<file path="src/rtl/saturn_rstk_arbiter.sv">
// Return-stack owner: 8x ADDR_W storage, pointer/count, and a 3-port (A, B, debugger) serialising arbiter.
// Latency: ack on the 2nd enabled clock after a request is seen in IDLE; at most one access in flight.
// Backpressure: requests are held until acked; nothing advances while i_clk_en is low, and acks are masked then.
module saturn_rstk_arbiter #(
    parameter int ADDR_W       = 20,
    parameter int STARVE_LIMIT = 3
) (
    input  logic              i_clk,
    input  logic              i_reset_n,
    input  logic              i_clk_en,
    input  logic              i_a_req,
    input  logic              i_a_pop,
    input  logic [ADDR_W-1:0] i_a_data,
    output logic              o_a_ack,
    output logic [ADDR_W-1:0] o_a_data,
    input  logic              i_b_req,
    input  logic              i_b_pop,
    input  logic [ADDR_W-1:0] i_b_data,
    output logic              o_b_ack,
    output logic [ADDR_W-1:0] o_b_data,
    input  logic              i_dbg_req,
    input  logic [2:0]        i_dbg_ptr,
    output logic              o_dbg_ack,
    output logic [ADDR_W-1:0] o_dbg_data,
    output logic [2:0]        o_rstk_ptr,
    output logic [3:0]        o_rstk_count,
    output logic              o_busy,
    output logic              o_overflow,
    output logic              o_underflow
);

    localparam int SW = (STARVE_LIMIT < 1) ? 1 : $clog2(STARVE_LIMIT + 1);
    localparam logic [SW-1:0] STARVE_MAX = SW'(STARVE_LIMIT);

    localparam logic [1:0] ST_INIT = 2'd0;
    localparam logic [1:0] ST_IDLE = 2'd1;
    localparam logic [1:0] ST_EXEC = 2'd2;

    localparam logic [1:0] W_A = 2'd0;
    localparam logic [1:0] W_B = 2'd1;
    localparam logic [1:0] W_D = 2'd2;

    logic [1:0]        state;
    logic [2:0]        init_idx;
    logic [2:0]        ptr;
    logic [3:0]        count;
    logic [SW-1:0]     starve;
    logic [1:0]        win;
    logic              op_pop;
    logic [ADDR_W-1:0] op_data;
    logic [2:0]        dbg_ptr_q;
    logic [ADDR_W-1:0] rstk [8];

    logic a_ack_q, b_ack_q, dbg_ack_q, ovf_q, unf_q;

    logic              gnt_vld;
    logic [1:0]        gnt_win;
    logic [SW-1:0]     starve_nxt;
    logic [2:0]        ptr_inc, ptr_dec;
    logic              empty, full;
    logic [ADDR_W-1:0] pop_dat;
    logic              wr_en;
    logic [2:0]        wr_idx;
    logic [ADDR_W-1:0] wr_dat;

    assign ptr_inc = ptr + 3'd1;
    assign ptr_dec = ptr - 3'd1;
    assign empty   = (count == 4'd0);
    assign full    = (count == 4'd8);
    assign pop_dat = empty ? '0 : rstk[ptr];

    // B jumps the queue once A has won STARVE_LIMIT times in a row over it.
    always_comb begin
        gnt_vld = 1'b0;
        gnt_win = W_A;
        if (i_b_req && starve == STARVE_MAX) begin
            gnt_vld = 1'b1;
            gnt_win = W_B;
        end else if (i_a_req) begin
            gnt_vld = 1'b1;
            gnt_win = W_A;
        end else if (i_b_req) begin
            gnt_vld = 1'b1;
            gnt_win = W_B;
        end else if (i_dbg_req) begin
            gnt_vld = 1'b1;
            gnt_win = W_D;
        end
    end

    always_comb begin
        starve_nxt = starve;
        if (!i_b_req || (gnt_vld && gnt_win == W_B)) begin
            starve_nxt = '0;
        end else if (gnt_vld && gnt_win == W_A && starve != STARVE_MAX) begin
            starve_nxt = starve + 1'b1;
        end
    end

    always_comb begin
        wr_en  = 1'b0;
        wr_idx = init_idx;
        wr_dat = '0;
        if (i_clk_en) begin
            if (state == ST_INIT) begin
                wr_en = 1'b1;
            end else if (state == ST_EXEC && win != W_D) begin
                if (!op_pop) begin
                    wr_en  = 1'b1;
                    wr_idx = ptr_inc;
                    wr_dat = op_data;
                end else if (!empty) begin
                    wr_en  = 1'b1;
                    wr_idx = ptr;
                end
            end
        end
    end

    always_ff @(posedge i_clk) begin
        if (wr_en) begin
            rstk[wr_idx] <= wr_dat;
        end
    end

    always_ff @(posedge i_clk or negedge i_reset_n) begin
        if (!i_reset_n) begin
            state      <= ST_INIT;
            init_idx   <= 3'd0;
            ptr        <= 3'd7;
            count      <= 4'd0;
            starve     <= '0;
            win        <= W_A;
            op_pop     <= 1'b0;
            op_data    <= '0;
            dbg_ptr_q  <= 3'd0;
            a_ack_q    <= 1'b0;
            b_ack_q    <= 1'b0;
            dbg_ack_q  <= 1'b0;
            ovf_q      <= 1'b0;
            unf_q      <= 1'b0;
            o_a_data   <= '0;
            o_b_data   <= '0;
            o_dbg_data <= '0;
        end else if (i_clk_en) begin
            a_ack_q   <= 1'b0;
            b_ack_q   <= 1'b0;
            dbg_ack_q <= 1'b0;
            ovf_q     <= 1'b0;
            unf_q     <= 1'b0;
            case (state)
                ST_INIT: begin
                    init_idx <= init_idx + 3'd1;
                    if (init_idx == 3'd7) begin
                        state <= ST_IDLE;
                    end
                end
                ST_IDLE: begin
                    starve <= starve_nxt;
                    if (gnt_vld) begin
                        win       <= gnt_win;
                        op_pop    <= (gnt_win == W_B) ? i_b_pop : i_a_pop;
                        op_data   <= (gnt_win == W_B) ? i_b_data : i_a_data;
                        dbg_ptr_q <= i_dbg_ptr;
                        state     <= ST_EXEC;
                    end
                end
                ST_EXEC: begin
                    state <= ST_IDLE;
                    if (win == W_D) begin
                        o_dbg_data <= rstk[dbg_ptr_q];
                        dbg_ack_q  <= 1'b1;
                    end else begin
                        if (!op_pop) begin
                            ptr   <= ptr_inc;
                            count <= full ? count : count + 4'd1;
                            ovf_q <= full;
                        end else if (!empty) begin
                            ptr   <= ptr_dec;
                            count <= count - 4'd1;
                        end else begin
                            unf_q <= 1'b1;
                        end
                        if (win == W_A) begin
                            a_ack_q <= 1'b1;
                            if (op_pop) o_a_data <= pop_dat;
                        end else begin
                            b_ack_q <= 1'b1;
                            if (op_pop) o_b_data <= pop_dat;
                        end
                    end
                end
                default: state <= ST_INIT;
            endcase
        end
    end

    // Pulses are registered but masked by the enable so a stalled cycle never shows an ack.
    assign o_a_ack      = a_ack_q & i_clk_en;
    assign o_b_ack      = b_ack_q & i_clk_en;
    assign o_dbg_ack    = dbg_ack_q & i_clk_en;
    assign o_overflow   = ovf_q & i_clk_en;
    assign o_underflow  = unf_q & i_clk_en;
    assign o_rstk_ptr   = ptr;
    assign o_rstk_count = count;
    assign o_busy       = (state != ST_IDLE);

endmodule
</file>
<file path="config.mk">
export PLATFORM = asap7
export DESIGN_NAME = saturn_rstk_arbiter
export DESIGN_NICKNAME = d
export VERILOG_FILES = /design/src/rtl/saturn_rstk_arbiter.sv
export SDC_FILE = /design/constraint.sdc
export NUM_CORES = 1
export LEC_CHECK = 0
export BUFFER_PORTS_ARGS = -buffer_cell BUFx2_ASAP7_75t_R
export CAP_MARGIN = 30
export CORE_ASPECT_RATIO = 0.75
export CORE_UTILIZATION = 45
export CORNER = BC
export CTS_CLUSTER_SIZE = 25
export DETAILED_ROUTE_END_ITERATION = 6
export PLACE_DENSITY = 0.73
export SKIP_LAST_GASP = 1
export SLEW_MARGIN = 20
export SYNTH_ARGS = -nofsm -noshare
export SYNTH_HDL_FRONTEND = slang
export SYNTH_SLANG_ARGS = --single-unit
</file>
<file path="constraint.sdc">
# times in ps, capacitances in fF
create_clock -name i_clk -period 229 [get_ports i_clk]
set_input_delay 45.8 -clock i_clk [delete_from_list [all_inputs] [get_ports i_clk]]
set_output_delay 45.8 -clock i_clk [all_outputs]
set_load 2 [all_outputs]
</file>
<file path="asap7_excerpts/config.mk">
# Some lines of asap7/config.mk
# A value set with ?= is a default, which the design's own settings replace.
export DONT_USE_CELLS          = *x1p*_ASAP7* *xp*_ASAP7*
export DONT_USE_CELLS          += SDF* ICG*
export IO_PLACER_H             ?= M4
export IO_PLACER_V             ?= M5
export PLACE_DENSITY ?= 0.60
export MIN_ROUTING_LAYER       ?= M2
export MIN_CLK_ROUTING_LAYER   ?= M4
export MAX_ROUTING_LAYER       ?= M7
</file>
<file path="asap7_excerpts/tech.lef">
# Some lines of asap7/lef/asap7_tech_1x_201209.lef
LAYER M1
  TYPE ROUTING ;
  DIRECTION VERTICAL ;
  PITCH 0.036 ;
  WIDTH 0.018 ;
END M1
LAYER M2
  TYPE ROUTING ;
  DIRECTION HORIZONTAL ;
  WIDTH 0.018 ;
  PITCH 0.045 0.036 ;
END M2
LAYER M3
  TYPE ROUTING ;
  DIRECTION VERTICAL ;
  PITCH 0.036 ;
  WIDTH 0.018 ;
END M3
LAYER M4
  TYPE ROUTING ;
  DIRECTION HORIZONTAL ;
  PITCH 0.048 ;
  WIDTH 0.024 ;
END M4
LAYER M5
  TYPE ROUTING ;
  DIRECTION VERTICAL ;
  PITCH 0.048 ;
  WIDTH 0.024 ;
END M5
LAYER M6
  TYPE ROUTING ;
  DIRECTION HORIZONTAL ;
  PITCH 0.064 ;
  WIDTH 0.032 ;
END M6
LAYER M7
  TYPE ROUTING ;
  DIRECTION VERTICAL ;
  PITCH 0.064 ;
  WIDTH 0.032 ;
  TYPE ROUTING ;
  DIRECTION VERTICAL ;
END M7
# Some lines of asap7/lef/asap7sc7p5t_28_R_1x_220121a.lef
SITE asap7sc7p5t
  CLASS CORE ;
  SIZE 0.054 BY 0.270 ;
END asap7sc7p5t
</file>
<file path="asap7_excerpts/setRC.tcl">
# Some lines of asap7/setRC.tcl
# kohm/um and fF/um, for estimates until the routed wires are extracted.
set_layer_rc -layer M2 -resistance 4.62311E-02 -capacitance 1.84542E-01
set_layer_rc -layer M3 -resistance 3.63251E-02 -capacitance 1.53955E-01
set_layer_rc -layer M4 -resistance 2.03083E-02 -capacitance 1.89434E-01
set_layer_rc -layer M5 -resistance 1.93005E-02 -capacitance 1.71593E-01
set_layer_rc -layer M6 -resistance 1.18619E-02 -capacitance 1.76146E-01
set_layer_rc -layer M7 -resistance 1.25311E-02 -capacitance 1.47030E-01
set_wire_rc -signal -resistance 3.23151E-02 -capacitance 1.73323E-01
set_wire_rc -clock -resistance 5.13971E-02 -capacitance 1.44549E-01
</file>
<file path="asap7_excerpts/cells.lib">
/* An excerpt, not the whole library; the values are those that the flow read. It holds, for a
   selection of cell families, the type with the most total area after synthesis of the first run.
   It also covers part of the worst setup path after synthesis of the first run. Delay tables are
   given for some arcs of that path, cut to the rows and columns near its slews and loads. Of an
   arc's conditions, only those that set its delay on the path are kept. Further tables are
   examples, with their first few index points only. Units and nominal conditions, the same in each
   file, are given once. Everything else is left out. */
/* asap7/lib/NLDM/asap7sc7p5t_AO_RVT_FF_nldm_211120.lib.gz */
library (asap7sc7p5t_AO_RVT_FF_nldm_211120) {
  delay_model : table_lookup;
  capacitive_load_unit (1,ff);
  leakage_power_unit : "1pW";
  time_unit : "1ps";
  voltage_unit : "1V";
  nom_temperature : 0;
  nom_voltage : 0.77;
  operating_conditions (PVT_0P77V_0C) {
    process : 1;
    temperature : 0;
    voltage : 0.77;
  }
  lu_table_template (delay_template_7x7_x1) {
    variable_1 : input_net_transition;
    variable_2 : total_output_net_capacitance;
  }
  cell (AO21x1_ASAP7_75t_R) {
    area : 0.08748;
    pin (Y) {
      direction : output;
      function : "(A1 * A2) + (B)";
      timing () {
        related_pin : "A2";
        timing_sense : positive_unate;
        timing_type : combinational;
        cell_fall (delay_template_7x7_x1) {
          index_1 ("10, 20, 40");
          index_2 ("1.44, 2.88, 5.76");
          values ( \
            "17.0571, 20.8193, 27.7271", \
            "19.6835, 23.4778, 30.3877", \
            "23.4258, 27.2584, 34.3194" \
          );
        }
      }
    }
    pin (A1) {
      direction : input;
      capacitance : 0.620008;
      rise_capacitance : 0.620008;
      fall_capacitance : 0.611597;
    }
    pin (A2) {
      direction : input;
      capacitance : 0.634173;
      rise_capacitance : 0.634173;
      fall_capacitance : 0.634001;
    }
    pin (B) {
      direction : input;
      capacitance : 0.634463;
      rise_capacitance : 0.626818;
      fall_capacitance : 0.634463;
    }
  }
}
/* asap7/lib/NLDM/asap7sc7p5t_OA_RVT_FF_nldm_211120.lib.gz */
library (asap7sc7p5t_OA_RVT_FF_nldm_211120) {
  lu_table_template (delay_template_7x7_x1) {
    variable_1 : input_net_transition;
    variable_2 : total_output_net_capacitance;
  }
  cell (OA211x2_ASAP7_75t_R) {
    area : 0.11664;
    leakage_power () {
      value : 109.87;
    }
    pin (Y) {
      direction : output;
      function : "(A1 * B * C) + (A2 * B * C)";
    }
    pin (A1) {
      direction : input;
      capacitance : 0.541166;
      rise_capacitance : 0.536639;
      fall_capacitance : 0.541166;
    }
    pin (A2) {
      direction : input;
      capacitance : 0.570419;
      rise_capacitance : 0.570067;
      fall_capacitance : 0.570419;
    }
    pin (B) {
      direction : input;
      capacitance : 0.437017;
      rise_capacitance : 0.437017;
      fall_capacitance : 0.430291;
    }
    pin (C) {
      direction : input;
      capacitance : 0.447261;
      rise_capacitance : 0.447261;
      fall_capacitance : 0.439142;
    }
  }
  cell (OAI21x1_ASAP7_75t_R) {
    area : 0.11664;
    pin (Y) {
      direction : output;
      function : "(!A1 * !A2) + (!B)";
      timing () {
        related_pin : "B";
        timing_sense : negative_unate;
        timing_type : combinational;
        when : "(!A1 * A2)";
        cell_rise (delay_template_7x7_x1) {
          index_1 ("10, 20");
          index_2 ("0.72, 1.44");
          values ( \
            "5.77036, 7.0775", \
            "7.50921, 9.28714" \
          );
        }
      }
    }
    pin (A1) {
      direction : input;
      capacitance : 1.23921;
      rise_capacitance : 1.23921;
      fall_capacitance : 1.22492;
    }
    pin (A2) {
      direction : input;
      capacitance : 1.07892;
      rise_capacitance : 1.07761;
      fall_capacitance : 1.07892;
    }
    pin (B) {
      direction : input;
      capacitance : 1.37889;
      rise_capacitance : 1.37827;
      fall_capacitance : 1.37889;
    }
  }
}
/* asap7/lib/NLDM/asap7sc7p5t_SIMPLE_RVT_FF_nldm_211120.lib.gz */
library (asap7sc7p5t_SIMPLE_RVT_FF_nldm_250407) {
  lu_table_template (delay_template_7x7) {
    variable_1 : input_net_transition;
    variable_2 : total_output_net_capacitance;
  }
  cell (NAND2x1_ASAP7_75t_R) {
    area : 0.08748;
    cell_leakage_power : 73.0228;
    leakage_power () {
      value : 73.0228;
    }
    pin (Y) {
      direction : output;
      function : "(!A) + (!B)";
      timing () {
        related_pin : "B";
        timing_sense : negative_unate;
        timing_type : combinational;
        cell_fall (delay_template_7x7) {
          index_1 ("20, 40");
          index_2 ("1.44, 2.88");
          values ( \
            "9.95867, 13.8238", \
            "12.2779, 17.3905" \
          );
        }
      }
    }
    pin (A) {
      direction : input;
      capacitance : 1.07898;
      rise_capacitance : 1.07898;
      fall_capacitance : 1.04531;
    }
    pin (B) {
      direction : input;
      capacitance : 1.08055;
      rise_capacitance : 1.07894;
      fall_capacitance : 1.08055;
    }
  }
  cell (OR3x1_ASAP7_75t_R) {
    area : 0.08748;
    pin (Y) {
      direction : output;
      function : "(A) + (B) + (C)";
      timing () {
        related_pin : "C";
        timing_sense : positive_unate;
        timing_type : combinational;
        cell_fall (delay_template_7x7) {
          index_1 ("5, 10");
          index_2 ("0.72, 1.44, 2.88");
          values ( \
            "19.7481, 22.3152, 26.5745", \
            "20.6325, 23.1986, 27.4568" \
          );
        }
      }
    }
    pin (A) {
      direction : input;
      capacitance : 0.653695;
      rise_capacitance : 0.653695;
      fall_capacitance : 0.652467;
    }
    pin (B) {
      direction : input;
      capacitance : 0.613187;
      rise_capacitance : 0.60146;
      fall_capacitance : 0.613187;
    }
    pin (C) {
      direction : input;
      capacitance : 0.646268;
      rise_capacitance : 0.633163;
      fall_capacitance : 0.646268;
    }
  }
}
/* asap7/lib/NLDM/asap7sc7p5t_SEQ_RVT_FF_nldm_220123.lib */
library (asap7sc7p5t_SEQ_RVT_FF_nldm_220123) {
  lu_table_template (delay_template_7x7) {
    variable_1 : input_net_transition;
    variable_2 : total_output_net_capacitance;
  }
  power_lut_template (passive_power_template_7x1) {
    variable_1 : input_transition_time;
  }
  cell (DFFASRHQNx1_ASAP7_75t_R) {
    area : 0.37908;
    pin (QN) {
      direction : output;
      function : "IQN";
      timing () {
        related_pin : "CLK";
        timing_sense : non_unate;
        timing_type : rising_edge;
        cell_rise (delay_template_7x7) {
          index_1 ("5, 10");
          index_2 ("2.88, 5.76, 11.52");
          values ( \
            "46.3054, 55.9834, 72.4464", \
            "47.8334, 57.5094, 74.0094" \
          );
        }
      }
    }
    pin (CLK) {
      direction : input;
      capacitance : 0.503152;
      rise_capacitance : 0.503152;
      fall_capacitance : 0.502958;
    }
    pin (D) {
      direction : input;
      capacitance : 0.623429;
      rise_capacitance : 0.623429;
      fall_capacitance : 0.620511;
    }
    pin (RESETN) {
      direction : input;
      capacitance : 0.802909;
      rise_capacitance : 0.802909;
      fall_capacitance : 0.800303;
    }
    pin (SETN) {
      direction : input;
      capacitance : 1.16446;
      rise_capacitance : 1.16211;
      fall_capacitance : 1.16446;
    }
    ff (IQN,IQNN) {
      clear : "!SETN";
      clocked_on : "CLK";
      next_state : "!D";
      preset : "!RESETN";
    }
  }
  cell (DFFHQNx1_ASAP7_75t_R) {
    area : 0.2916;
    leakage_power () {
      value : 150.698;
    }
    pin (QN) {
      direction : output;
      function : "IQN";
    }
    pin (CLK) {
      direction : input;
      capacitance : 0.52201;
      rise_capacitance : 0.517449;
      fall_capacitance : 0.52201;
      internal_power () {
        when : "(!D * !QN)";
        fall_power (passive_power_template_7x1) {
          index_1 ("5, 10");
          values ( \
            "0.729938, 0.724046" \
          );
        }
      }
    }
    pin (D) {
      direction : input;
      capacitance : 0.62135;
      rise_capacitance : 0.62135;
      fall_capacitance : 0.619256;
    }
    ff (IQN,IQNN) {
      clocked_on : "CLK";
      next_state : "!D";
    }
  }
}
</file>
=== Yosys cells after proc, flatten, opt, wreduce, memory -nomap -nowiden ===
Memories as Yosys holds them, arrays and structs flattened. A register that Yosys moved wholly into a read port is not among the register bits.
Index checks and enable logic that the tools add are counted.

* Bits in writable memories: 160
* Output and inout bits: 73
* Memories: 1
* Flip-flop bits (word level): 85
* Input bits: 51
* Word-level logic and storage cells: 118

{| class="wikitable"
|+ Memories
! name !! words !! bits a word !! read ports !! clocked after Yosys merged registers in !! write ports !! line !! RTL
|-
| rstk || 8 || 20 || 2 || 1 || 1 || 52 || <nowiki>logic [ADDR_W-1:0] rstk [8];</nowiki>
|}

* Equal/unequal tests: 14
* Mux-type cells: 52
* Bitwise operators: 7
* Reduce and logical (&&, ||, !) cells: 22
* Add/sub/neg operators: 6

{| class="wikitable"
|+ Operator list
! operator !! number
|-
| 2-to-1 mux 20 bit || 6
|-
| 2-to-1 mux 1 bit || 27
|-
| 2-to-1 mux 3 bit || 7
|-
| 2-to-1 mux 2 bit || 8
|-
| AND reduction 5 bit || 3
|-
| 2-to-1 mux 4 bit || 3
|-
| AND reduction 3 bit || 4
|-
| inequality test 2 bit (second input constant) || 5
|-
| adder 3 x 1 -> 3 bit (second input constant) || 2
|-
| == test 2 bit (second input constant) || 3
|-
| logical NOT 2 bit || 3
|-
| one-hot mux 2 bit (3 select lines) || 1
|-
| bitwise AND 1 bit || 5
|-
| logical AND 1 bit || 5
|-
| adder 4 x 1 -> 4 bit (second input constant) || 1
|-
| == test 2 x 1 -> 1 bit (second input constant) || 2
|-
| == test 4 bit (second input constant) || 1
|-
| logical NOT 4 bit || 1
|-
| inequality test 2 x 1 -> 1 bit (second input constant) || 2
|-
| AND reduction 4 bit || 1
|-
| subtractor 4 x 1 -> 4 bit (second input constant) || 1
|-
| == test 3 bit (second input constant) || 1
|-
| subtractor 3 x 1 -> 3 bit (second input constant) || 1
|-
| adder 2 x 1 -> 2 bit (second input constant) || 1
|-
| other kinds (5) || 7
|}

=== Logic depth before layout (Yosys ltp) ===
Gate-level depths: netlist of the first run.

* Depth after elaboration: 9
* Mapped depth: 9

=== Least setup slack after synthesis of the first run ===
Ideal clock, no wire load.

* Path kind: reg2reg
* From: register count[1], in the netlist o_rstk_count[1]
* To: memory rstk[3][0]
* Setup slack: 5.3 ps
* Path buffers: 2
* Period minus slack after synthesis: 223.7 ps
* Cell stages (with the launch flop): 9
* Arrival time: 209.2 ps
* Cells stage by stage: DFFASRHQNx1 > AND4x1 > NAND2x1 > AO21x1 > AO21x2 > BUFx12f > BUFx12f > OR3x1 > OAI21x1

* Longest elaborated chain between the ends: 8
* Elaborated cells between the ends (all ways): 13
* Classes of those cells: mux: 12; reduce/logical: 1

{| class="wikitable"
|+ Ends and longest elaborated chain
! what !! line !! RTL
|-
| from (decl) || 46 || <nowiki>logic [3:0] count;</nowiki>
|-
| from (signal assigned) || 176 || <nowiki>count <= full ? count : count + 4'd1;</nowiki>
|-
| from (signal assigned) || 180 || <nowiki>count <= count - 4'd1;</nowiki>
|-
| logical NOT 4 bit * || 68 || <nowiki>assign empty = (count == 4'd0);</nowiki>
|-
| 2-to-1 mux 1 bit || 112 || <nowiki>end else if (!empty) begin</nowiki>
|-
| 2-to-1 mux 1 bit || 108 || <nowiki>if (!op_pop) begin</nowiki>
|-
| 2-to-1 mux 1 bit || 107 || <nowiki>end else if (state == ST_EXEC && win != W_D) begin</nowiki>
|-
| 2-to-1 mux 1 bit || 105 || <nowiki>if (state == ST_INIT) begin</nowiki>
|-
| 2-to-1 mux 1 bit || 104 || <nowiki>if (i_clk_en) begin</nowiki>
|-
| 2-to-1 mux 1 bit || 121 || <nowiki>if (wr_en) begin</nowiki>
|-
| 2-to-1 mux 1 bit (implied by the code) || 122 || <nowiki>rstk[wr_idx] <= wr_dat;</nowiki>
|-
| to (decl) || 52 ||
|}

Every way passes the cells marked *; elsewhere a longest branch is shown, timed or not.

=== Worst setup path after layout of the first run ===
* From: register op_pop
* To: memory rstk[6][17]

* Longest elaborated chain between the ends: 6
* Elaborated cells between the ends (all ways): 14
* Classes of those cells: mux: 14

{| class="wikitable"
|+ Ends and longest elaborated chain
! what !! line !! RTL
|-
| from (decl) || 49 || <nowiki>logic op_pop;</nowiki>
|-
| from (signal assigned) || 162 || <nowiki>op_pop <= (gnt_win == W_B) ? i_b_pop : i_a_pop;</nowiki>
|-
| 2-to-1 mux 1 bit || 108 ||
|-
| 2-to-1 mux 1 bit || 107 ||
|-
| 2-to-1 mux 1 bit || 105 ||
|-
| 2-to-1 mux 1 bit || 104 ||
|-
| 2-to-1 mux 1 bit || 121 ||
|-
| 2-to-1 mux 1 bit (implied by the code) || 122 ||
|}

Several ways; a longest one is shown, not always the timed one.

=== Cells and area after synthesis of the first run, for the excerpt's cell types ===
{| class="wikitable"
|+ Instances and area
! library cell !! number !! area of all instances (µm²)
|-
| DFFHQNx1 || 160 || 46.656
|-
| DFFASRHQNx1 || 105 || 39.803
|-
| OA211x2 || 182 || 21.228
|-
| NAND2x1 || 230 || 20.120
|-
| OR3x1 || 168 || 14.697
|-
| OAI21x1 || 82 || 9.564
|-
| AO21x1 || 14 || 1.225
|-
| types not in the excerpt (33) || 708 || 63.117
|-
| total || 1,649 || 216.411
|}

=== Slew, load and delay along the worst setup path after synthesis of the first run ===
Ideal clock, no wire load.

* Path kind: reg2reg
* Launch clock arrival: 0.0 ps

{| class="wikitable"
|+ Arc by arc
! library cell !! timing arc !! edges !! input slew (ps) !! fanout !! load (fF) !! arc delay (ps) !! output arrival (ps)
|-
| DFFASRHQNx1 || CLK -> QN || rise -> rise || 0.0 || 7 || 6.41 || 56.3 || 56.3
|-
| AND4x1 || C -> Y || rise -> rise || 47.5 || 4 || 2.81 || 34.0 || 90.3
|-
| NAND2x1 || B -> Y || rise -> fall || 23.3 || 4 || 2.65 || 13.8 || 104.0
|-
| AO21x1 || A2 -> Y || fall -> fall || 18.7 || 4 || 2.90 || 23.2 || 127.2
|-
| AO21x2 || A2 -> Y || fall -> fall || 18.1 || 1 || 2.60 || 22.5 || 149.7
|-
| BUFx12f || A -> Y || fall -> fall || 11.0 || 6 || 14.83 || 16.7 || 166.4
|-
| BUFx12f || A -> Y || fall -> fall || 11.0 || 10 || 6.46 || 14.4 || 180.8
|-
| OR3x1 || C -> Y || fall -> fall || 6.9 || 1 || 1.38 || 22.4 || 203.3
|-
| OAI21x1 || B -> Y || fall -> rise || 11.9 || 1 || 0.62 || 5.9 || 209.2
|}

* Arrival time: 209.2 ps
* Required time: 214.5 ps
* Setup slack: 5.3 ps

==> run_results.csv, run 1 <==
group,metric,value,unit
run,drv_cap,0,
yosys,syn_area,216,um2
floorplan,dieArea,574,um2
run_status,failed_checks,"setup timing",
setup_path,slowest_delay,53,ps
setup_path,end_kind,"flop",
detailed_routing,m4_wirelength,795,um
hold_path,whs_endpoint,"dbg_ptr_q[1]$_DFFE_PN0P_",
detailed_routing,dr.pass1.iters,6,
setup_path,worstReg2RegEnd,"rstk[6][17]$_DFFE_PP_",
yosys,ys_warn_count,1,
final_layout,fin_area,244,um2
yosys,synth.distinct_cells,40,
setup_path,cp.arrival,291,ps
power,total_power,11000,uW
detailed_routing,drc_errors,0,
global_routing,grt_max_degree,45,
final_layout,antenna_cells,0,
timing,drv_slew,0,
setup_path,rr_worst_depth,9,
placement,placed_area,234,um2
clocking,cts_buffers,16,
global_routing,grt_pass1_wl,7.95,mm
clocking,clock_path_buffers,3,
global_routing,grt_overflow,0,
setup_path,crit_top_cell,"BUFx6f",
floorplan,start_util,0.453,
clocking,cts.clk_slew.worst_paths,14,ps
clocking,root_buffer,"BUFx8",
setup_path,cp_max_fo,10,
yosys,synthCells,1649,
floorplan,dieHeight,21.0,um
power,power_density,44900,mW/mm2
setup_path,crit_buf_inv,4,
setup_path,reg2reg_slack,-2,ps
detailed_routing,drtIter0Drc,363,
detailed_routing,ant_nets,0,
setup_path,required,289,ps
timing,fin_skew,6.69,ps
yosys,synth-seq-area-share,0.400,
clocking,htreeDepth,1,
setup_path,timing.rr.start,"op_pop$_DFFE_PN0P_",
hold_path,hold_depth,3,
detailed_routing,wl,5.37,mm
final_layout,area_delta_synth_final,12.6,%
clocking,cts.sinks,265,
timing,tightest_slew,85.2,ps
timing,layout_min_cycle_time,231,ps
clocking,clk_latency,67,ps
yosys,async_flop_share,0.396,
hold_path,min_from,"i_dbg_ptr[1]",
yosys,ys.flop_type,"DFFHQNx1",
placement,place_congestion,0.597,
global_routing,grtUsageTotal,0.109,
timing,fin_ws,-2.03,ps
placement,numPortBuffers,123,
placement,dp_hpwl,3.70,mm
detailed_routing,wl_per_cell,2.58,um
final_layout,drive_above_1_share,0.310,
final_layout,nFillCells,2446,
detailed_routing,drt-vias-per-instance,7.83,
final_layout,layout.nets,1949,
timing,max_freq,4330,MHz
hold_path,hp-class,"in -> reg",
setup_path,path_cells,"BUFx6f > XNOR2x2 > OR3x1 > BUFx3 > AO22x2 > BUFx6f > NOR2x2 > BUFx6f > OAI21x1",
timing,period_share,1.01,
yosys,synth-seq-cells,265,
setup_path,slowest_stage,"DFFASRHQNx1",
setup_path,criticalPathCategory,"reg -> reg",
setup_path,start_kind,"flop",
yosys,syn_avg_cell_area,0.131,um2
setup_path,cpLargestDelayFamily,"buffers and inverters",
timing,rsz0062_at_grt,"yes",
detailed_routing,wl_m2,2.07,mm
floorplan,die_x,27.3,um
power,ir_drop,0.0124,V
timing,slew_headroom,0.734,
timing,setup_violations,17,
power,p_leak,0.151,uW
detailed_routing,num_vias,16300,
timing,finalHoldViolCount,0,
clocking,cts_tree,"built",
floorplan,pin_count,124,
run_status,status,"finished, violations left",
detailed_routing,m3_length,2.42,mm
floorplan,rows,70,
global_routing,first_global_vias,14200,
floorplan,core-area,478,um2
-- flip-flops by register name, indices dropped and copies added (netlist names), 2 cells and up --
register / flops
rstk: 160
o_a_data: 20
o_b_data: 20
o_dbg_data: 20
op_data: 20
o_rstk_count: 4
dbg_ptr_q: 3
init_idx: 3
o_rstk_ptr: 3
starve: 2
state: 2
win: 2
-- synthesized netlist by cell type, types with 9 or more instances --
cell | count | area, um2
OR3x1 | 168 | 14.7
BUFx12f | 13 | 3.41
XNOR2x2 | 9 | 1.44
AND3x1 | 108 | 9.45
NAND2x1 | 230 | 20.1
DFFASRHQNx1 | 105 | 39.8
BUFx3 | 18 | 1.57
AND2x2 | 11 | 0.962
AO21x1 | 14 | 1.22
OA21x2 | 43 | 4.39
NOR2x1 | 9 | 0.787
AOI21x1 | 142 | 16.6
INVx1 | 184 | 8.05
BUFx2 | 98 | 7.14
BUFx6f | 14 | 2.04
OA211x2 | 182 | 21.2
DFFHQNx1 | 160 | 46.7
OAI21x1 | 82 | 9.56
OR3x2 | 19 | 1.94
-- per-stage QoR --
step	TNS, ps	hold WS, ps	util	cells	worst slack, ps
6_report	-14.7	2.47	0.510	2083	-2.03
3_3_place_gp	-10.4	34.7	0.489	2024	-1.52
5_1_grt	-173	0.377	0.510	2083	-6.98
3_5_place_dp	-40.3	34.9	0.489	2024	-3.43
4_1_cts	-13.2	0.132	0.505	2066	-2.93
2_1_floorplan	0	20.0	-	1753	5.32
-- cell usage in the layout, fill, tap and decap left out, types with 8 or more instances in the layout --
master	n
BUFx3	86
OAI21x1	82
AND3x1	108
OR3x2	19
INVx1	181
NOR2x1	8
TIEHIx1	105
DFFHQNx1	160
OA211x2	182
AOI21x1	142
XNOR2x2	9
DFFASRHQNx1	105
BUFx16f	14
AO21x1	13
OR3x1	168
BUFx6f	48
OA21x2	43
AND2x2	11
NAND2x1	230
BUFx2	127
-- cell type report --
class	instances	area, um2	area share
flip-flops and latches	265	86.5	0.355
well taps	176	5.13	0.0211
clock inverters	10	1.11	0.00455
clock buffers	18	5.13	0.0211
inverters	184	8.11	0.0333
repair buffers	272	25.7	0.106
tie cells	105	4.59	0.0188
multi-input cells	1053	107	0.441
-- cell families after synthesis --
kind of cell | share of synthesized area
adders and majority gates | 0.000943
buffers and inverters | 0.105
other | 0.000202
xor gates and xnor gates | 0.00889
AOI/OAI and AO/OA | 0.254
DFF | 0.400
and+or+nand+nor | 0.231
-- metal layers --
metal  vias to the layer above  share of wire  GRT usage
M7                           -              0          0
M6                           0              0          0
M5                           0          0.015     0.0112
M4                          89           0.15     0.0351
M3                        1277           0.45      0.202
M2                        8934           0.39      0.288
M1                        6001              -          -
-- what timing repair did --
item                                   4_1_cts  5_1_grt
gates resized for setup                     11       27
setup endpoints to repair                   36      103
endpoints found under the hold margin       13        3
gates cloned                                 2        6
hold buffers                                 4        2
pin swaps                                    0       21
setup buffers                                8       10
-- worst max-delay path by stage --
stage	from	cells past startpoint	to
2_1_floorplan	o_rstk_count[1]$_DFFE_PN0P_	8	rstk[3][0]$_DFFE_PP_
3_3_place_gp	op_pop$_DFFE_PN0P_	8	rstk[6][10]$_DFFE_PP_
3_5_place_dp	op_pop$_DFFE_PN0P_	8	rstk[6][10]$_DFFE_PP_
4_1_cts	o_rstk_ptr[2]$_DFFE_PN1P_	9	rstk[6][16]$_DFFE_PP_
5_1_grt	o_rstk_count[2]$_DFFE_PN0P_	8	rstk[7][4]$_DFFE_PP_
6_report	op_pop$_DFFE_PN0P_	9	rstk[6][17]$_DFFE_PP_
-- worst register-to-register path, stage by stage (launching register included) --
cell	delay (ps)
DFFASRHQNx1	53
BUFx6f	21
XNOR2x2	27
OR3x1	25
BUFx3	16
AO22x2	25
BUFx6f	17
NOR2x2	10
BUFx6f	18
OAI21x1	13
-- power breakdown --
| part | internal (uW) | total (uW) | switching (uW) | leakage (uW) |
|---|---|---|---|---|
| Sequential | 3130 | 3940 | 811 | 0.0375 |
| Combinational | 2780 | 5680 | 2900 | 0.108 |
| Clock | 658 | 1330 | 671 | 0.00583 |
Note: power is estimated with default switching activity, not from simulation.
==> run 2: changes to the inputs <==
--- a/config.mk
+++ b/config.mk
@@ -7,12 +7,12 @@
 export LEC_CHECK = 0
 export BUFFER_PORTS_ARGS = -buffer_cell BUFx2_ASAP7_75t_R
 export CAP_MARGIN = 30
-export CORE_ASPECT_RATIO = 0.75
-export CORE_UTILIZATION = 45
+export CORE_ASPECT_RATIO = 0.5
+export CORE_UTILIZATION = 55
 export CORNER = BC
 export CTS_CLUSTER_SIZE = 25
 export DETAILED_ROUTE_END_ITERATION = 6
-export PLACE_DENSITY = 0.73
+export PLACE_DENSITY = 0.85
 export SKIP_LAST_GASP = 1
 export SLEW_MARGIN = 20
 export SYNTH_ARGS = -nofsm -noshare
==> run 2 against run 1 <==
Die area shrank 16%. Highest routed layer is now M6. Maximum frequency fell by 1.4%. Global-route usage increased by 1.1 points. The flow still finishes with violations (setup timing).
==> run_results.csv, run 2 (synthesis gave the netlist of run 1 again) <==
group,metric,value,unit
timing,max_freq,4270,MHz
floorplan,dieArea,482,um2
final_layout,regMostFlops,"rstk",
setup_path,start_kind,"flop",
power,total_power,10800,uW
timing,finalHoldViolCount,0,
floorplan,dieHeight,16.0,um
floorplan,die_x,30.1,um
setup_path,required,276,ps
final_layout,final_core_util,0.626,
setup_path,slowest_delay,53,ps
timing,fin_skew,7.46,ps
hold_path,hp-class,"in -> reg",
power,power_density,44700,mW/mm2
setup_path,criticalPathCategory,"reg -> reg",
timing,layout_min_cycle_time,234,ps
placement,placedCellCount,1976,
setup_path,crit_top_cell,"BUFx6f",
final_layout,drive_above_1_share,0.310,
final_layout,layout.nets,1948,
clocking,clock_path_buffers,3,
run_status,status,"finished, violations left",
final_layout,area_delta_synth_final,11.7,%
timing,rsz0062_at_grt,"yes",
global_routing,grt_overflow,0,
floorplan,rows,51,
placement,place_congestion,0.597,
timing,slew_headroom,0.589,
setup_path,crit_start,"o_rstk_ptr[0]$_DFFE_PN1P_",
power,p_leak,0.151,uW
final_layout,final_common_cell,"NAND2x1",
detailed_routing,drt-vias-per-instance,7.96,
setup_path,cp.arrival,282,ps
run,drv_cap,0,
power,ir_drop,0.0129,V
final_layout,nFillCells,1909,
timing,period_share,1.02,
global_routing,first_global_vias,14200,
floorplan,core-area,386,um2
global_routing,grt_pass1_wl,7.50,mm
run_status,failed_checks,"setup timing",
timing,drv_slew,0,
clocking,cts_tree,"built",
clocking,cts.sinks,265,
setup_path,rr_worst_depth,8,
detailed_routing,dr.pass1.iters,4,
final_layout,stdcell_count,2031,
floorplan,pin_count,124,
setup_path,endpoint,"o_b_data[9]$_DFFE_PN0P_",
global_routing,grt_max_degree,64,
timing,tightest_slew,132,ps
clocking,root_buffer,"BUFx8",
setup_path,reg2reg_slack,-5,ps
setup_path,worstReg2RegEnd,"o_b_data[9]$_DFFE_PN0P_",
global_routing,grtUsageTotal,0.121,
final_layout,largest_register_ff_count,160,
detailed_routing,ant_nets,0,
floorplan,start_util,0.561,
timing,fin_ws,-5.37,ps
timing,setup_violations,20,
clocking,cts_buffers,14,
clocking,htreeDepth,1,
setup_path,cpLargestDelayFamily,"buffers and inverters",
placement,dp_hpwl,3.56,mm
clocking,clk_latency,66,ps
detailed_routing,wl_per_cell,2.44,um
setup_path,crit_buf_inv,3,
final_layout,mostFrequentLayoutCells,"NAND2x1, INVx1, OA211x2",
setup_path,cp_max_fo,36,
setup_path,timing.rr.start,"o_rstk_ptr[0]$_DFFE_PN1P_",
detailed_routing,wl,4.96,mm
setup_path,path_cells,"BUFx6f > BUFx6f > BUFx10 > NAND2x1 > OA211x2 > OR3x1 > AND3x1 > OA21x2",
detailed_routing,drtIter0Drc,425,
detailed_routing,num_vias,16200,
final_layout,antenna_cells,0,
setup_path,end_kind,"flop",
setup_path,slowest_stage,"DFFASRHQNx1",
placement,numPortBuffers,123,
clocking,cts.clk_slew.worst_paths,19,ps
detailed_routing,drc_errors,0,
setup_path,crit_cells,8,
==> run 2: cell count changes in the layout (fill, tap and decap cells not counted), moves of 3 or more <==
cell and change:
BUFx2 +6, NAND2x2 +3, INVx5 -3, NAND2x1 -3, BUFx3 -5, BUFx6f +7
==> run 2: layout make-up <==
type / count / area (um2) / share of cell area
flip-flops and latches: 265 / 86.5 / 0.358
clock inverters: 3 / 0.219 / 0.000905
clock buffers: 20 / 4.84 / 0.0200
inverters: 184 / 8.08 / 0.0334
repair buffers: 273 / 26.1 / 0.108
well taps: 128 / 3.73 / 0.0154
tie cells: 105 / 4.59 / 0.0190
multi-input cells: 1053 / 108 / 0.445
==> run 2: worst register-to-register path, stage by stage, from the launching register on <==
cell	delay, ps
DFFASRHQNx1	53
BUFx6f	21
BUFx6f	14
BUFx10	21
NAND2x1	33
OA211x2	21
OR3x1	13
AND3x1	24
OA21x2	19
==> run 2: through the flow <==
stage | instance area, um2 | setup WS [ps] | hold slack [ps] | TNS, ps
after global routing | 242 | -4.96 | 1.25 | -149
after CTS | 238 | -4.91 | 0.592 | -8.35
after detailed placement | 232 | -9.38 | 35.0 | -383
after floorplan | 221 | 5.32 | 20.0 | 0
final | 242 | -5.37 | 1.99 | -31.7
after global placement | 232 | -5.31 | 34.7 | -116
==> run 2: layer usage <==
layer	wire [um]	global-route usage	part of all wire
M7	0	0	0
M3	2210	0.221	0.45
M5	124	0.0194	0.025
M6	2	0	0.00040
M2	1740	0.312	0.35
M4	877	0.0400	0.18
==> run 2: how the worst min path moves through the flow <==
stage               slack (ps)  cells after the start             startpoint                         to
CTS                        0.6                      3           i_dbg_ptr[1]   dbg_ptr_q[1]$_DFFE_PN0P_
global route                 1                      3              i_dbg_req         win[1]$_DFFE_PN0P_
finish                       2                      3              i_dbg_req         win[1]$_DFFE_PN0P_
detailed placement          35                      1  rstk[3][13]$_DFFE_PP_      rstk[3][13]$_DFFE_PP_
global placement            35                      1  rstk[3][13]$_DFFE_PP_      rstk[3][13]$_DFFE_PP_
floorplan                   20                      0              i_reset_n  o_rstk_ptr[0]$_DFFE_PN1P_
==> run 2: repair_timing <==
action / 4_1_cts / 5_1_grt
endpoints found under the hold margin: 17 / 0
gates resized for setup: 5 / 35
hold buffers: 3 / 0
setup endpoints to repair: 46 / 117
pin swaps: 2 / 31
setup buffers: 5 / 15
cloned: 1 / 8
==> run 2: power breakdown <==
group,switching [uW],internal [uW],total (uW)
sequential,801,3130,3930
clock,603,586,1190
combinational,2870,2810,5680
==> run 3: changes to the inputs <==
--- a/config.mk
+++ b/config.mk
@@ -6,13 +6,15 @@
 export NUM_CORES = 1
 export LEC_CHECK = 0
 export BUFFER_PORTS_ARGS = -buffer_cell BUFx2_ASAP7_75t_R
-export CAP_MARGIN = 30
+export CAP_MARGIN = 25
 export CORE_ASPECT_RATIO = 0.5
+export CORE_MARGIN = 2
 export CORE_UTILIZATION = 55
 export CORNER = BC
 export CTS_CLUSTER_SIZE = 25
 export DETAILED_ROUTE_END_ITERATION = 6
 export PLACE_DENSITY = 0.85
+export REMOVE_ABC_BUFFERS = 1
 export SKIP_LAST_GASP = 1
 export SLEW_MARGIN = 20
 export SYNTH_ARGS = -nofsm -noshare
==> run 3 against run 2 <==
The run still ends with setup timing unresolved. First-iteration DRC count up 7.1%. Hold slack worse by 1.1 ps. Sequential cell count unchanged.
==> run_results.csv, run 3 (synthesis gave the netlist of run 1 again) <==
group,metric,value,unit
clocking,cts.sinks,265,
floorplan,start_util,0.562,
global_routing,first_global_vias,14400,
power,internal_power,6760,uW
detailed_routing,drtIter0Drc,455,
placement,numPortBuffers,123,
setup_path,cp.arrival,288,ps
run,drv_cap,0,
detailed_routing,wl,5.44,mm
clocking,htreeDepth,1,
hold_path,hp-class,"in -> reg",
clocking,clock_path_buffers,3,
final_layout,area_delta_synth_final,13.4,%
power,power_frac_clock,0.111,
setup_path,criticalPathCategory,"reg -> reg",
run_status,status,"finished, violations left",
clocking,root_buffer,"BUFx8",
final_layout,fin_area,245,um2
floorplan,die_x,32.1,um
placement,placed_area,234,um2
power,power_frac_comb,0.537,
detailed_routing,drc_errors,0,
global_routing,gr-max-usage-layer,"M2",
timing,drv_slew,0,
placement,pre_cts_slack,-4.20,ps
global_routing,grt_util_m2,0.266,
clocking,clk_latency,66,ps
global_routing,grt_max_degree,45,
final_layout,regMostFlops,"rstk",
timing,rsz0062_at_grt,"yes",
detailed_routing,num_vias,16800,
floorplan,core-area,385,um2
detailed_routing,wl_per_cell,2.65,um
power,switchingPower,4380,uW
final_layout,final_core_util,0.637,
global_routing,grt_overflow,0,
timing,finalHoldViolCount,0,
final_layout,drive_above_1_share,0.318,
setup_path,end_kind,"flop",
floorplan,pin_count,124,
final_layout,layout.nets,1972,
detailed_routing,dr.pass1.iters,4,
timing,setup_violations,77,
floorplan,dieHeight,18.0,um
timing,fin_ws,-7.56,ps
final_layout,final_common_cell,"NAND2x1",
floorplan,rows,51,
setup_path,cp_max_fo,9,
floorplan,dieArea,578,um2
timing,tightest_slew,117,ps
global_routing,grtUsagem3,0.204,
power,power_frac_seq,0.352,
setup_path,start_kind,"flop",
placement,place_congestion,0.593,
timing,fin_skew,8.98,ps
setup_path,required,281,ps
global_routing,grt_use_m4,0.0245,
final_layout,largest_register_ff_count,160,
global_routing,grtUsageTotal,0.105,
placement,dp_hpwl,3.71,mm
timing,layout_min_cycle_time,237,ps
timing,slew_headroom,0.634,
timing,period_share,1.03,
global_routing,grt_pass1_wl,7.88,mm
clocking,cts.clk_slew.worst_paths,23,ps
detailed_routing,drt-vias-per-instance,8.15,
power,ir_drop,0.0144,V
power,swShare,0.393,
run_status,failed_checks,"setup timing",
power,power_density,45400,mW/mm2
power,total_power,11100,uW
timing,max_freq,4230,MHz
clocking,cts_buffers,14,
clocking,cts_tree,"built",
detailed_routing,ant_nets,0,
final_layout,antenna_cells,0,
final_layout,mostFrequentLayoutCells,"NAND2x1, INVx1, OA211x2",
power,p_leak,0.155,uW
[run 3: cell count changes in the layout (fill, tap and decap cells not counted)]
cell and change:
NAND2x2 -2, BUFx6f +5, BUFx4 +6, NOR2x2 +2, BUFx5 +1, BUFx3 +7
AND3x4 -1, NOR2x1 -2, BUFx4f +5, BUFx12f +7, BUFx8 -1, INVx2 -2
BUFx2 -3, NAND2x1 +2
[run 3: cell type report]
class	count	area, um2
multi-input combinational	1052	107
tie	105	4.59
fill	1869	140
clock inverter	1	0.0729
timing repair buffer	298	29.8
inverter	184	8.11
tap	128	3.73
clock buffer	22	5.31
sequential	265	86.5
[run 3: per-stage QoR]
step | hold WS, ps | std cells | TNS [ps]
after floorplan | 20.0 | 1606 | -104781
after global placement | 34.7 | 1988 | -12.9
after detailed placement | 34.9 | 1988 | -68.3
after CTS | 3.27 | 2028 | -33.5
after global routing | 3.65 | 2055 | -959
final | 0.903 | 2055 | -261
[run 3: worst max-delay path: stages (launching register included)]
cell	delay [ps]
DFFASRHQNx1	44
BUFx3	18
BUFx4f	13
NOR2x2	7
XNOR2x2	26
AOI22x1	15
OAI22x1	19
BUFx3	26
BUFx4	28
AND3x1	15
AOI21x1	9
[run 3: path summary, 6_finish.rpt]
| kind | from | end | slack, ps | depth (start not counted) |
|---|---|---|---|---|
| max in group asynchronous | i_reset_n | o_a_data[3]$_DFFE_PN0P_ | 171 | 3 |
| setup reg to reg | o_rstk_ptr[0]$_DFFE_PN1P_ | rstk[4][11]$_DFFE_PP_ | -8 | 10 |
| hold reg to reg | rstk[7][11]$_DFFE_PP_ | rstk[7][11]$_DFFE_PP_ | 35 | 1 |
| setup / recovery | o_rstk_ptr[0]$_DFFE_PN1P_ | rstk[4][11]$_DFFE_PP_ | -8 | 10 |
| hold / removal | i_b_req | win[1]$_DFFE_PN0P_ | 0.9 | 3 |
| min in group asynchronous | i_reset_n | o_a_data[0]$_DFFE_PN0P_ | 13 | 3 |
[run 3: power groups by stage]
stage / combinational (uW) / sequential, uW / clock, uW
after floorplan: 3640 / 4090 / 0
after CTS: 5650 / 3920 / 1240
after global placement: 5400 / 3970 / 0
after global routing: 6190 / 3960 / 1280
after detailed placement: 5470 / 3980 / 0
final: 5980 / 3920 / 1240
[run 3: layer usage]
metal,share of wire,vias to the layer above,routed length [um]
M1,-,6041,-
M2,0.31,8805,1680
M3,0.45,1724,2450
M4,0.21,178,1140
M5,0.032,4,176
M6,0,0,0
M7,0,-,0
[run 3: what timing repair did]
item	in CTS	in global routing
hold buffers	3	0
gates resized for setup	19	59
setup buffers	9	12
setup endpoints to repair	27	171
cloned	7	15
hold endpoints to repair	4	0
pin swaps	3	23
